==> config.mk <==
export PLATFORM = asap7
export DESIGN_NAME = multi_project_selector
export DESIGN_NICKNAME = d
export VERILOG_FILES = /design/src/rtl/mps_pkg.sv /design/src/rtl/mps_wb_regs.sv /design/src/rtl/multi_project_selector.sv
export SDC_FILE = /design/constraint.sdc
export NUM_CORES = 1
export LEC_CHECK = 0
export BUFFER_PORTS_ARGS = -buffer_cell BUFx2_ASAP7_75t_R
export CAP_MARGIN = 10
export CORE_ASPECT_RATIO = 0.5
export CORE_MARGIN = 0.75
export CORE_UTILIZATION = 27
export CORNER = TC
export DETAILED_ROUTE_END_ITERATION = 10
export PLACE_DENSITY = 0.49
export SYNTH_ARGS = -nofsm -noshare
export SYNTH_HDL_FRONTEND = slang
export SYNTH_SLANG_ARGS = --single-unit
==> constraint.sdc <==
# times in ps, capacitances in fF
create_clock -name wb_clk_i -period 565 [get_ports wb_clk_i]
set_clock_uncertainty 20 [all_clocks]
set_input_delay 113 -clock wb_clk_i [delete_from_list [all_inputs] [get_ports wb_clk_i]]
set_output_delay 113 -clock wb_clk_i [all_outputs]
set_load 1 [all_outputs]
==> src/rtl/mps_pkg.sv <==
// Shared types and constants for the multi-project selector.
package mps_pkg;

  // Controller states; encoding is visible in STATUS[5:4].
  typedef enum logic [1:0] {
    ST_RUN   = 2'd0,
    ST_DRAIN = 2'd1,
    ST_RESET = 2'd2
  } mps_state_e;

  // Word offsets inside the 16-byte register window (address bits [3:2]).
  localparam logic [1:0] OFF_SEL      = 2'd0;
  localparam logic [1:0] OFF_SETTINGS = 2'd1;
  localparam logic [1:0] OFF_RST_LEN  = 2'd2;
  localparam logic [1:0] OFF_STATUS   = 2'd3;

  // Cycles the pads stay floated before designs are forced into reset.
  localparam logic [7:0] DRAIN_LEN = 8'd2;

  // Upper bound on hosted designs; the select field is 4 bits wide.
  localparam int MAX_PROJ = 16;

  // A reset-hold length of zero would never expire cleanly, so it is stored as one.
  function automatic logic [7:0] clamp_rst_len(input logic [7:0] value);
    return (value == 8'd0) ? 8'd1 : value;
  endfunction

endpackage

==> src/rtl/mps_wb_regs.sv <==
// Wishbone slave: address decode, single-cycle ack, register file and error flag.
module mps_wb_regs
  import mps_pkg::*;
#(
  parameter int          N_PROJ      = 4,
  parameter int          SET_W       = 2,
  parameter logic [31:0] BASE_ADDR   = 32'h3000_0000,
  parameter int          RST_LEN_DEF = 16
) (
  input  logic             clk,
  input  logic             rst,
  input  logic             stb,
  input  logic             cyc,
  input  logic             we,
  input  logic [3:0]       sel,
  input  logic [31:0]      adr,
  input  logic [31:0]      dat_i,
  output logic             ack,
  output logic [31:0]      dat_o,
  input  logic [1:0]       state,
  input  logic [3:0]       cur_sel,
  output logic [3:0]       req_sel,
  output logic [SET_W-1:0] shadow,
  output logic [7:0]       rst_len,
  output logic             sel_go
);

  localparam logic [4:0] N_PROJ_W = 5'(N_PROJ);

  logic             hit_s;
  logic             access_s;
  logic             wr_s;
  logic             sel_valid_s;
  logic [1:0]       word_s;
  logic [31:0]      rdata_s;
  logic             unused_bits_s;

  logic             ack_r;
  logic [31:0]      dat_r;
  logic [3:0]       req_sel_r;
  logic [SET_W-1:0] shadow_r;
  logic [7:0]       rst_len_r;
  logic             err_r;
  logic             sel_go_r;

  // Decode the bus cycle; an access is refused in the ack cycle to force 2-cycle spacing.
  always_comb begin
    hit_s       = (adr[31:4] == BASE_ADDR[31:4]);
    access_s    = stb & cyc & hit_s & ~ack_r;
    wr_s        = access_s & we;
    word_s      = adr[3:2];
    sel_valid_s = ({1'b0, dat_i[3:0]} < N_PROJ_W);
  end

  // Read mux; unused bits read as zero.
  always_comb begin
    rdata_s = 32'd0;
    case (word_s)
      OFF_SEL:      rdata_s = {28'd0, req_sel_r};
      OFF_SETTINGS: rdata_s = {{(32-SET_W){1'b0}}, shadow_r};
      OFF_RST_LEN:  rdata_s = {24'd0, rst_len_r};
      OFF_STATUS:   rdata_s = {23'd0, err_r, 2'd0, state, cur_sel};
      default:      rdata_s = 32'd0;
    endcase
  end

  // Register file, ack/read-data pipeline and select-request pulse.
  always_ff @(posedge clk) begin
    if (rst) begin
      ack_r     <= 1'b0;
      dat_r     <= 32'd0;
      req_sel_r <= 4'd0;
      shadow_r  <= {SET_W{1'b0}};
      rst_len_r <= 8'(RST_LEN_DEF);
      err_r     <= 1'b0;
      sel_go_r  <= 1'b0;
    end else begin
      ack_r    <= access_s;
      sel_go_r <= 1'b0;
      dat_r    <= (access_s && !we) ? rdata_s : 32'd0;
      if (wr_s) begin
        case (word_s)
          OFF_SEL: begin
            if (sel[0]) begin
              if (sel_valid_s) begin
                req_sel_r <= dat_i[3:0];
                sel_go_r  <= 1'b1;
              end else begin
                err_r <= 1'b1;
              end
            end
          end
          OFF_SETTINGS: begin
            if (sel[0]) shadow_r <= dat_i[SET_W-1:0];
          end
          OFF_RST_LEN: begin
            if (sel[0]) rst_len_r <= clamp_rst_len(dat_i[7:0]);
          end
          OFF_STATUS: begin
            if (sel[1] && dat_i[8]) err_r <= 1'b0;
          end
          default: begin
          end
        endcase
      end
    end
  end

  assign unused_bits_s = ^{adr[1:0], dat_i[31:9], sel[3:2]};

  assign ack     = ack_r;
  assign dat_o   = dat_r;
  assign req_sel = req_sel_r;
  assign shadow  = shadow_r;
  assign rst_len = rst_len_r;
  assign sel_go  = sel_go_r;

endmodule

==> src/rtl/multi_project_selector.sv <==
// Hosts N_PROJ user designs on one pad bank; switching drains the pads, holds
// every design in reset, latches settings and then releases the chosen design.
module multi_project_selector
  import mps_pkg::*;
#(
  parameter int          N_PROJ      = 4,
  parameter int          IO_W        = 33,
  parameter int          SET_W       = 2,
  parameter logic [31:0] BASE_ADDR   = 32'h3000_0000,
  parameter int          RST_LEN_DEF = 16
) (
  input  logic                     wb_clk_i,
  input  logic                     wb_rst_i,
  input  logic                     wbs_stb_i,
  input  logic                     wbs_cyc_i,
  input  logic                     wbs_we_i,
  input  logic [3:0]               wbs_sel_i,
  input  logic [31:0]              wbs_adr_i,
  input  logic [31:0]              wbs_dat_i,
  output logic                     wbs_ack_o,
  output logic [31:0]              wbs_dat_o,
  input  logic                     pad_rst_n,
  output logic [N_PROJ-1:0]        proj_rst,
  output logic [SET_W-1:0]         proj_settings,
  input  logic [N_PROJ*IO_W-1:0]   proj_io_out,
  input  logic [N_PROJ*IO_W-1:0]   proj_io_oeb,
  output logic [IO_W-1:0]          io_out,
  output logic [IO_W-1:0]          io_oeb
);

  localparam logic [N_PROJ-1:0] ALL_RST  = {N_PROJ{1'b1}};
  localparam logic [N_PROJ-1:0] ONE_HOT0 = {{(N_PROJ-1){1'b0}}, 1'b1};
  localparam logic [IO_W-1:0]   PAD_ZERO = {IO_W{1'b0}};
  localparam logic [IO_W-1:0]   PAD_FLT  = {IO_W{1'b1}};

  logic [3:0]       req_sel_s;
  logic [SET_W-1:0] shadow_s;
  logic [7:0]       rst_len_s;
  logic             sel_go_s;
  logic             pad_ok_s;

  logic [IO_W-1:0]  out_arr [MAX_PROJ];
  logic [IO_W-1:0]  oeb_arr [MAX_PROJ];

  logic [1:0]       pad_sync_r;
  mps_state_e       state_r;
  logic [7:0]       cnt_r;
  logic [3:0]       cur_sel_r;
  logic [SET_W-1:0] settings_r;
  logic [N_PROJ-1:0] proj_rst_r;
  logic [IO_W-1:0]  io_out_r;
  logic [IO_W-1:0]  io_oeb_r;

  mps_wb_regs #(
    .N_PROJ      (N_PROJ),
    .SET_W       (SET_W),
    .BASE_ADDR   (BASE_ADDR),
    .RST_LEN_DEF (RST_LEN_DEF)
  ) u_regs (
    .clk     (wb_clk_i),
    .rst     (wb_rst_i),
    .stb     (wbs_stb_i),
    .cyc     (wbs_cyc_i),
    .we      (wbs_we_i),
    .sel     (wbs_sel_i),
    .adr     (wbs_adr_i),
    .dat_i   (wbs_dat_i),
    .ack     (wbs_ack_o),
    .dat_o   (wbs_dat_o),
    .state   (state_r),
    .cur_sel (cur_sel_r),
    .req_sel (req_sel_s),
    .shadow  (shadow_s),
    .rst_len (rst_len_s),
    .sel_go  (sel_go_s)
  );

  // Unpack the flattened design buses into a fixed 16-entry table indexed by a 4-bit select.
  for (genvar k = 0; k < MAX_PROJ; k++) begin : g_unpack
    if (k < N_PROJ) begin : g_used
      assign out_arr[k] = proj_io_out[k*IO_W +: IO_W];
      assign oeb_arr[k] = proj_io_oeb[k*IO_W +: IO_W];
    end else begin : g_unused
      assign out_arr[k] = PAD_ZERO;
      assign oeb_arr[k] = PAD_FLT;
    end
  end

  // Two-flop synchroniser for the external reset pin; idles high so it adds no hold after wb reset.
  always_ff @(posedge wb_clk_i) begin
    if (wb_rst_i) begin
      pad_sync_r <= 2'b11;
    end else begin
      pad_sync_r <= {pad_sync_r[0], pad_rst_n};
    end
  end

  assign pad_ok_s = pad_sync_r[1];

  // Switch controller: state, shared drain/reset counter and all registered pad/reset outputs.
  always_ff @(posedge wb_clk_i) begin
    if (wb_rst_i) begin
      state_r    <= ST_RESET;
      cnt_r      <= 8'd0;
      cur_sel_r  <= 4'd0;
      settings_r <= {SET_W{1'b0}};
      proj_rst_r <= ALL_RST;
      io_out_r   <= PAD_ZERO;
      io_oeb_r   <= PAD_FLT;
    end else if (!pad_ok_s) begin
      state_r    <= ST_RESET;
      cnt_r      <= 8'd0;
      proj_rst_r <= ALL_RST;
      io_out_r   <= PAD_ZERO;
      io_oeb_r   <= PAD_FLT;
    end else begin
      case (state_r)
        ST_RUN: begin
          if (sel_go_s) begin
            state_r  <= ST_DRAIN;
            cnt_r    <= 8'd0;
            io_out_r <= PAD_ZERO;
            io_oeb_r <= PAD_FLT;
          end else begin
            proj_rst_r <= ~(ONE_HOT0 << cur_sel_r);
            io_out_r   <= out_arr[cur_sel_r];
            io_oeb_r   <= oeb_arr[cur_sel_r];
          end
        end
        ST_DRAIN: begin
          io_out_r <= PAD_ZERO;
          io_oeb_r <= PAD_FLT;
          if (cnt_r >= (DRAIN_LEN - 8'd1)) begin
            state_r    <= ST_RESET;
            cnt_r      <= 8'd0;
            proj_rst_r <= ALL_RST;
          end else begin
            cnt_r <= cnt_r + 8'd1;
          end
        end
        ST_RESET: begin
          if (sel_go_s) begin
            cnt_r      <= 8'd0;
            proj_rst_r <= ALL_RST;
            io_out_r   <= PAD_ZERO;
            io_oeb_r   <= PAD_FLT;
          end else if (cnt_r >= (rst_len_s - 8'd1)) begin
            state_r    <= ST_RUN;
            cnt_r      <= 8'd0;
            cur_sel_r  <= req_sel_s;
            settings_r <= shadow_s;
            proj_rst_r <= ~(ONE_HOT0 << req_sel_s);
            io_out_r   <= out_arr[req_sel_s];
            io_oeb_r   <= oeb_arr[req_sel_s];
          end else begin
            cnt_r      <= cnt_r + 8'd1;
            proj_rst_r <= ALL_RST;
            io_out_r   <= PAD_ZERO;
            io_oeb_r   <= PAD_FLT;
          end
        end
        default: begin
          state_r    <= ST_RESET;
          cnt_r      <= 8'd0;
          proj_rst_r <= ALL_RST;
          io_out_r   <= PAD_ZERO;
          io_oeb_r   <= PAD_FLT;
        end
      endcase
    end
  end

  assign proj_rst      = proj_rst_r;
  assign proj_settings = settings_r;
  assign io_out        = io_out_r;
  assign io_oeb        = io_oeb_r;

endmodule

==> flow_summary.ini, run 1 <==
[power_and_ir_drop]
p_int_w = 0.0005950
combPwrFrac = 0.154
ir_drop_mv = 2.676
leakagePower_nw = 181.8
switching_power_w = 0.0001912
pwr-share-clk = 0.538
seqPwrFrac = 0.308
p_sw_frac = 0.2432
power_density_nw_per_um2 = 4192

[worst_setup_path]
required_ps = 607
startpoint = u_regs.rst_len[1]
crit_path_start_kind = flop
rr_worst_depth = 8
rrSetupSlack_ps = 109
critical_path_class = reg2reg
r2r_end = io_oeb[17]
r2r_start = u_regs.rst_len[1]
worstSetupEndpoint = io_oeb[17]
cp_max_fo = 11
crit_path_end_kind = flop
critPathArrivalTime_ps = 498

[cts]
cts-resized-gates = 0
cts-buffers-inserted = 17
cts.clk_slew.worst_paths_ps = 13
cts_root_buffer = BUFx8
h-tree-depth = 4
postCtsSetupBuffers = 0
tritoncts = done
ctsHoldBuffers = 0
clk_latency_ps = 82
cts.sinks = 114
cts_buffer_depth = 2

[die]
die_w_um = 35.21
die-area_um2 = 646.3
die_h_um = 18.36
core_um2 = 564.1
io-pin-count = 443
core.rowCount = 62
start_util = 0.2720

[grt]
grt_max_degree = 128
busiest_layer = M2
grt_use_total = 0.08937
gr-total-overflow = 0
grt_use_m3 = 0.1733
use_m4 = 0.01860
grt_pass1_wl_mm = 7.115
grt_pass1_vias = 13506
use_m2 = 0.1795

[synthesis]
yosysTopAreaCell = DFFHQNx1
synth_area_um2 = 153.4
synth-seq-area-share = 0.2167
synth_top_area_share = 0.2167
synth-main-ff-cell = DFFHQNx1
ys_types = 41
synth_cells = 1480
avgSynthCellArea_um2 = 0.1037
async_reset_ff_frac = 0
yosys-top-cells-area = DFFHQNx1, OA211x2, AO21x1
ys_ff_latch = 114
yosys_warnings = 1

[min_path]
min_path_type = reg2reg

[drt]
routed_wl_mm = 4.913
antenna_left = 0
via_per_inst = 7.290
wirelength_m2_mm = 1.783
wire_per_inst_um = 2.510
route.vias.total = 14266
dr.pass1.iters = 4
dr_wl_m3_mm = 2.244
drc = 0
wl_m4_um = 272
drt_iter0_drc = 220

[layout]
final_util = 0.3326
nNetsFinal = 2126
n_antenna_cell = 0
layout_common_cells = BUFx2, INVx1, AO21x1
drive_above_1_share = 0.5347
syn_to_final_growth_pct = 22.28
final_common_cell = BUFx2
final_area_um2 = 187.6

[placement]
placed_area_um2 = 178.7
hpwl_mm = 3.505
port_buffers = 392
dp_slack_ps = 58.46
place.gp.congestion = 0.5696

[sta]
hold_violations = 0
setup_viol = 0
max_freq_mhz = 2195
setup_tns_ps = 0
drv_slew = 0
rsz0062_at_grt = no
setup_slack_ps = 109.4
tightest_slew_ps = 246.6
final.period_utilization = 0.8063
period_minus_slack_ps = 455.6
slew_headroom = 0.2294

[flow_run]
cap_violations = 0

[run_status]
status = complete, no violations
-- synthesized netlist by cell type (2+ instances only) --
cell / n
XNOR2x2: 5
AO221x1: 2
BUFx3: 8
OR3x1: 11
NAND3x1: 3
OR4x1: 11
AND4x1: 13
BUFx2: 134
AND5x1: 2
AO32x1: 30
OAI21x1: 38
BUFx12f: 2
AO31x2: 2
AOI21x1: 4
AO21x1: 180
OR5x1: 4
NAND2x1: 163
AO22x1: 2
AOI211x1: 3
OA21x2: 110
AOI22x1: 4
AO211x2: 2
AND2x2: 176
NOR2x1: 9
AND3x1: 13
OR2x2: 45
INVx1: 213
OAI22x1: 2
OA211x2: 164
DFFHQNx1: 114
-- power by group through the flow --
stage	logic (W)	clock network, W	registers, W
2_1_floorplan	0.0000730	0	0.000249
3_3_place_gp	0.000121	0	0.000249
3_5_place_dp	0.000121	0	0.000249
5_1_grt	0.000127	0.000437	0.000242
4_1_cts	0.000121	0.000428	0.000243
6_report	0.000121	0.000423	0.000243
-- critical path, stage by stage (launching register included) --
cell and delay [ps]:
DFFHQNx1 78, AND4x1 78, AND3x1 47, OA21x2 30, OA31x2 29, AOI22x1 16, OA21x2 55, BUFx3 52
OAI21x1 15
-- worst min-delay path by stage --
stage	slack (ps)	depth (start not counted)	startpoint	to
3_5_place_dp	27	1	pad_sync_r[0]	pad_sync_r[1]
2_1_floorplan	26	1	pad_sync_r[0]	pad_sync_r[1]
6_report	23	1	pad_sync_r[0]	pad_sync_r[1]
3_3_place_gp	26	1	pad_sync_r[0]	pad_sync_r[1]
5_1_grt	25	1	pad_sync_r[0]	pad_sync_r[1]
4_1_cts	25	1	pad_sync_r[0]	pad_sync_r[1]
-- through the flow --
| stage | power [W] | std cells | hold WS [ps] |
|---|---|---|---|
| floorplan | 0.0003217 | 1502 | 25.68 |
| global placement | 0.0003699 | 1924 | 26.03 |
| detailed placement | 0.0003699 | 1924 | 27.13 |
| CTS | 0.0007916 | 1956 | 24.73 |
| global route | 0.0008066 | 1957 | 25.28 |
| finish | 0.0007865 | 1957 | 23.30 |
-- layer usage --
metal / vias to the layer above / share of wire
M1: 5578 / -
M2: 7373 / 0.36
M3: 822 / 0.46
M4: 479 / 0.055
M5: 10 / 0.12
M6: 4 / 0
M7: - / 0
-- area by class of cell --
cell class              instances  area (um2)
clock buffers                  23       7.144
clock inverters                 9       1.312
fillers                      3029       376.5
inverters                     213       9.375
multi-input cells            1007       99.68
flip-flops and latches        114       33.33
well taps                     156       4.549
tie cells                      23       1.006
repair buffers                412       31.20
-- cells by family (layout without fill, tap and decap cells) --
logic type	after synthesis	count (layout)	synth area share
other cells	1	23	0.0002851
xor+xnor	6	6	0.006272
simple gates	455	455	0.2657
flops	114	114	0.2167
buf+inv	358	657	0.1333
compound gates	546	546	0.3777
-- registers in the layout, indices dropped and copies added (netlist names), 4 cells and up --
| signal | count |
|---|---|
| cnt_r | 8 |
| cur_sel_r | 4 |
| io_oeb | 33 |
| io_out | 33 |
| proj_rst | 4 |
| u_regs.dat_o | 9 |
| u_regs.req_sel | 4 |
| u_regs.rst_len | 8 |
No activity file was read; power rests on OpenSTA's default activity.
==> run 2, diff against run 1 <==
==> constraint.sdc (replaced) <==
# times in ps, capacitances in fF
create_clock -name wb_clk_i -period 470 [get_ports wb_clk_i]
set_clock_uncertainty 20 [all_clocks]
set_input_delay 94 -clock wb_clk_i [delete_from_list [all_inputs] [get_ports wb_clk_i]]
set_output_delay 94 -clock wb_clk_i [all_outputs]
set_load 1 [all_outputs]
==> run 2 against run 1 <==
- combinational power increased by 21%
- sequential share of layout area decreased by 0.15 points
- clock-buffer cell count decreased by 2
- routed wire length decreased by 0.43%
- setup slack got worse by 38 ps
- global-route usage about the same
- sequential cell count unchanged
- first-iteration DRC count increased by 1.4%
- via count decreased by 0.95%
- power increased by 22%
==> flow_summary.ini, run 2 (synthesis results as in run 1) <==
[sta]
hold_violations = 0
rsz0062_at_grt = no
tightest_slew_ps = 246.4
setup_viol = 0
final.period_utilization = 0.8489
period_minus_slack_ps = 399.0
drv_slew = 0
setup_tns_ps = 0
slew_headroom = 0.2300
max_freq_mhz = 2506

[power_and_ir_drop]
leakagePower_nw = 184.0
switching_power_w = 0.0002376
p_int_w = 0.0007191
pwr-share-clk = 0.543
p_sw_frac = 0.2483
ir_drop_mv = 3.357
combPwrFrac = 0.152
seqPwrFrac = 0.305
power_density_nw_per_um2 = 5059

[min_path]
holdPathStages = 2
min_path_type = in2reg

[worst_setup_path]
cp.depth = 9
rr_worst_depth = 9
cp_max_fo = 15
cp_slowest_cell = DFFHQNx1
crit_path_start_kind = flop
required_ps = 513
critPathArrivalTime_ps = 442
critical_path_buf_inv_count = 2
cp_top_family = compound AO/OA/AOI/OAI gates
slowest_delay_ps = 54
critical_path_class = reg2reg
crit_chain = BUFx3 -> AND3x1 -> XNOR2x2 -> AO32x1 -> AO211x2 -> AO221x1 -> NOR2x2 -> BUFx3 -> AO32x1
crit_path_end_kind = flop

[drt]
via_per_inst = 7.176
routed_wl_mm = 4.892
dr.pass1.iters = 4
wire_per_inst_um = 2.485
route.vias.total = 14130
wirelength_m2_mm = 1.717
antenna_left = 0
dr_wl_m3_mm = 2.290
drc = 0
wl_m4_um = 282
drt_iter0_drc = 223

[cts]
tritoncts = done
cts.clk_slew.worst_paths_ps = 13
cts.sinks = 114
postCtsSetupBuffers = 0
cts_buffer_depth = 2
clk_latency_ps = 80
cts-buffers-inserted = 17
cts_root_buffer = BUFx8
h-tree-depth = 4
ctsHoldBuffers = 0
cts-resized-gates = 0

[layout]
final_cells = 1969
n_fill_cell = 2988
nNetsFinal = 2138
final_common_cell = BUFx2
layout_common_cells = BUFx2, INVx1, AO21x1
n_antenna_cell = 0
syn_to_final_growth_pct = 23.28
multi_input_area_um2 = 99.68
final_area_um2 = 189.1
seqCellArea_um2 = 33.33
drive_above_1_share = 0.5378

[placement]
placed_area_um2 = 180.1
dp_cells = 1937
port_buffers = 392
hpwl_mm = 3.546
place.gp.congestion = 0.5862

[run_status]
status = complete, no violations

[flow_run]
cap_violations = 0

[grt]
gr-total-overflow = 0
grt_max_degree = 124
grt_use_total = 0.08936
grt_pass1_wl_mm = 7.166
grt_pass1_vias = 13727

[die]
die-area_um2 = 646.3
start_util = 0.2720
die_w_um = 35.21
die_h_um = 18.36
core_um2 = 564.1
io-pin-count = 443
core.rowCount = 62
-- run 2: changes by cell type in the layout (fill, tap and decap cells not counted), sizes merged --
cell / delta
BUF: +10
CKINVDC: +2
-- run 2: layout make-up --
class / count / share of cell area
Tie cell: 23 / 0.005319
Clock inverter: 11 / 0.01064
Tap cell: 156 / 0.02405
Multi-Input combinational cell: 1007 / 0.5270
Inverter: 213 / 0.04956
Timing Repair Buffer: 424 / 0.1699
Sequential cell: 114 / 0.1762
Clock buffer: 21 / 0.03731
-- run 2: final timing paths --
path / start / end / slack, ps
setup / recovery: u_regs.rst_len[0] / io_out[23] / 71
hold / removal: pad_rst_n / pad_sync_r[0] / 18
setup reg to reg: u_regs.rst_len[0] / io_out[23] / 71
hold reg to reg: pad_sync_r[0] / pad_sync_r[1] / 23
-- run 2: power by group through the flow --
| stage | clock network (W) | registers [W] | logic [W] |
|---|---|---|---|
| 3_3_place_gp | 0 | 0.000299 | 0.000146 |
| 5_1_grt | 0.000537 | 0.000291 | 0.000154 |
| 4_1_cts | 0.000526 | 0.000291 | 0.000146 |
| 6_report | 0.000520 | 0.000291 | 0.000146 |
| 3_5_place_dp | 0 | 0.000299 | 0.000146 |
| 2_1_floorplan | 0 | 0.000299 | 0.0000878 |
-- run 2: routing by layer --
| metal | GRT usage | vias up |
|---|---|---|
| M1 | - | 5602 |
| M2 | 0.1737 | 7246 |
| M3 | 0.1786 | 796 |
| M4 | 0.02063 | 476 |
| M5 | 0.06588 | 8 |
| M6 | 0 | 2 |
| M7 | 0 | - |
-- run 2: metrics by stage --
stage                     setup slack (ps)  hold WS [ps]   power, W  utilization
final                                71.02         17.69  0.0009570       0.3353
after global routing                 58.59         14.92  0.0009814       0.3353
after CTS                            67.15         11.72  0.0009635       0.3353
after detailed placement             21.52         27.75  0.0004451       0.3192
after global placement               21.19         28.33  0.0004450       0.3192
after floorplan                      29.38         25.68  0.0003866            -
==> run 3, diff against run 2 <==
==> constraint.sdc (replaced) <==
# times in ps, capacitances in fF
create_clock -name wb_clk_i -period 408 [get_ports wb_clk_i]
set_clock_uncertainty 20 [all_clocks]
set_input_delay 81.6 -clock wb_clk_i [delete_from_list [all_inputs] [get_ports wb_clk_i]]
set_output_delay 81.6 -clock wb_clk_i [all_outputs]
set_load 1 [all_outputs]
==> run 3 against run 2 <==
- power grew 9.9%
- sequential share of layout area is essentially flat
- via count grew 1.8%
- sequential cell count is the same
- global-route usage grew 0.13 points
- register-to-register slack lost 61 ps
- hold slack lost 1.7 ps
- clock power grew 5.2%
- largest power group unchanged
- routed wire length grew 0.63%
- clock-buffer cell count grew 3
==> flow_summary.ini, run 3 (synthesis results as in run 1) <==
[run_status]
status = complete, no violations

[worst_setup_path]
required_ps = 458
critPathArrivalTime_ps = 448
crit_path_start_kind = flop
critical_path_class = reg2reg
cp_max_fo = 9
crit_path_end_kind = flop

[cts]
cts.sinks = 114
cts_buffer_depth = 2
tritoncts = done
h-tree-depth = 4
cts_root_buffer = BUFx8
cts-buffers-inserted = 17
cts.clk_slew.worst_paths_ps = 13
clk_latency_ps = 82

[layout]
syn_to_final_growth_pct = 23.12
drive_above_1_share = 0.5416
layout_common_cells = BUFx2, INVx1, AO21x1
final_common_cell = BUFx2
n_antenna_cell = 0
nNetsFinal = 2151

[sta]
drv_slew = 0
max_freq_mhz = 2512
setup_tns_ps = 0
rsz0062_at_grt = no
setup_viol = 0
period_minus_slack_ps = 398.2
tightest_slew_ps = 204.3
slew_headroom = 0.3615
hold_violations = 0
final.period_utilization = 0.9759

[grt]
grt_pass1_vias = 13939
gr-total-overflow = 0
grt_use_total = 0.09064
grt_pass1_wl_mm = 7.288
grt_max_degree = 106

[placement]
port_buffers = 392
place.gp.congestion = 0.5621
hpwl_mm = 3.580

[power_and_ir_drop]
power_w = 0.001052
ir_drop_mv = 3.310
power_density_nw_per_um2 = 5568
leakagePower_nw = 185.9

[drt]
wire_per_inst_um = 2.484
route.vias.total = 14383
dr.pass1.iters = 4
routed_wl_mm = 4.923
antenna_left = 0
drc = 0
via_per_inst = 7.257
drt_iter0_drc = 250

[die]
start_util = 0.2720
core_um2 = 564.1
core.rowCount = 62
die_w_um = 35.21
io-pin-count = 443
die-area_um2 = 646.3
die_h_um = 18.36

[flow_run]
cap_violations = 0

[min_path]
min_path_type = in2reg
==> run 3: cell types whose count changed in the layout (fill, tap and decap cells not counted), moves of 2 or more <==
cell	before	now
BUFx3	20	29
BUFx2	392	395
BUFx6f	11	14
CKINVDCx5p33	3	0
BUFx24	4	2
BUFx4f	0	2
INVx3	2	4
==> run 3: final timing paths <==
| check | startpoint | endpoint | slack, ps | depth (start not counted) |
|---|---|---|---|---|
| worst max-delay path | u_regs.rst_len[2] | proj_settings[1] | 10 | 9 |
| worst min-delay path | wbs_dat_i[5] | u_regs.rst_len[5] | 16 | 2 |
| worst max register to register | u_regs.rst_len[2] | proj_settings[1] | 10 | 9 |
| worst min register to register | pad_sync_r[0] | pad_sync_r[1] | 28 | 1 |
==> run 3: where the power goes <==
part / switching [W] / total (W) / internal [W]
combinational: 0.0000655 / 0.000169 / 0.000103
sequential: 0.00000154 / 0.000336 / 0.000334
clock: 0.000188 / 0.000547 / 0.000359
total: 0.000255 / 0.00105 / 0.000797
==> run 3: critical path, cell delays in order (launching register included) <==
cell and delay, ps:
DFFHQNx1 66, BUFx3 29, XNOR2x2 38, OA211x2 39, AOI221x1 16, AO211x2 34
AO221x1 37, BUFx3 31, NOR2x1 28, OA211x2 44
==> run 3: cell type report <==
type / instances / area [um2]
Fill cell: 2996 / 375.2
Multi-Input combinational cell: 1007 / 99.70
Timing Repair Buffer: 437 / 33.43
Sequential cell: 114 / 33.33
Inverter: 213 / 9.375
Clock buffer: 24 / 6.765
Tap cell: 156 / 4.549
Tie cell: 23 / 1.006
Clock inverter: 8 / 0.7436
==> run 3: layer usage <==
metal | track usage | routed length, um | vias to the layer above | part of all wire
M7 | 0 | 0 | - | 0
M6 | 0 | 0 | 2 | 0
M5 | 0.07095 | 625 | 2 | 0.13
M4 | 0.02051 | 287 | 492 | 0.058
M3 | 0.1739 | 2251 | 818 | 0.46
M2 | 0.1816 | 1759 | 7441 | 0.36
M1 | - | - | 5628 | -
==> run 3: metrics by stage <==
stage                     instances  worst slack, ps  utilization  instance area (um2)  hold slack [ps]
after floorplan                1502            4.457            -                154.4            25.68
after global routing           1982           0.4051       0.3349                188.9            13.08
after CTS                      1981            9.690       0.3347                188.8            10.64
final                          1982            9.842       0.3349                188.9            15.96
after detailed placement       1948           -5.180       0.3213                181.2            27.40
after global placement         1948           -6.400       0.3213                181.2            25.98
==> run 3: timing repair <==
item                                   4_1_cts  5_1_grt
endpoints found under the hold margin        1        0
hold buffers                                 1        0
setup endpoints to repair                    0        4
gates resized for setup                      0        1
setup buffers                                0        1
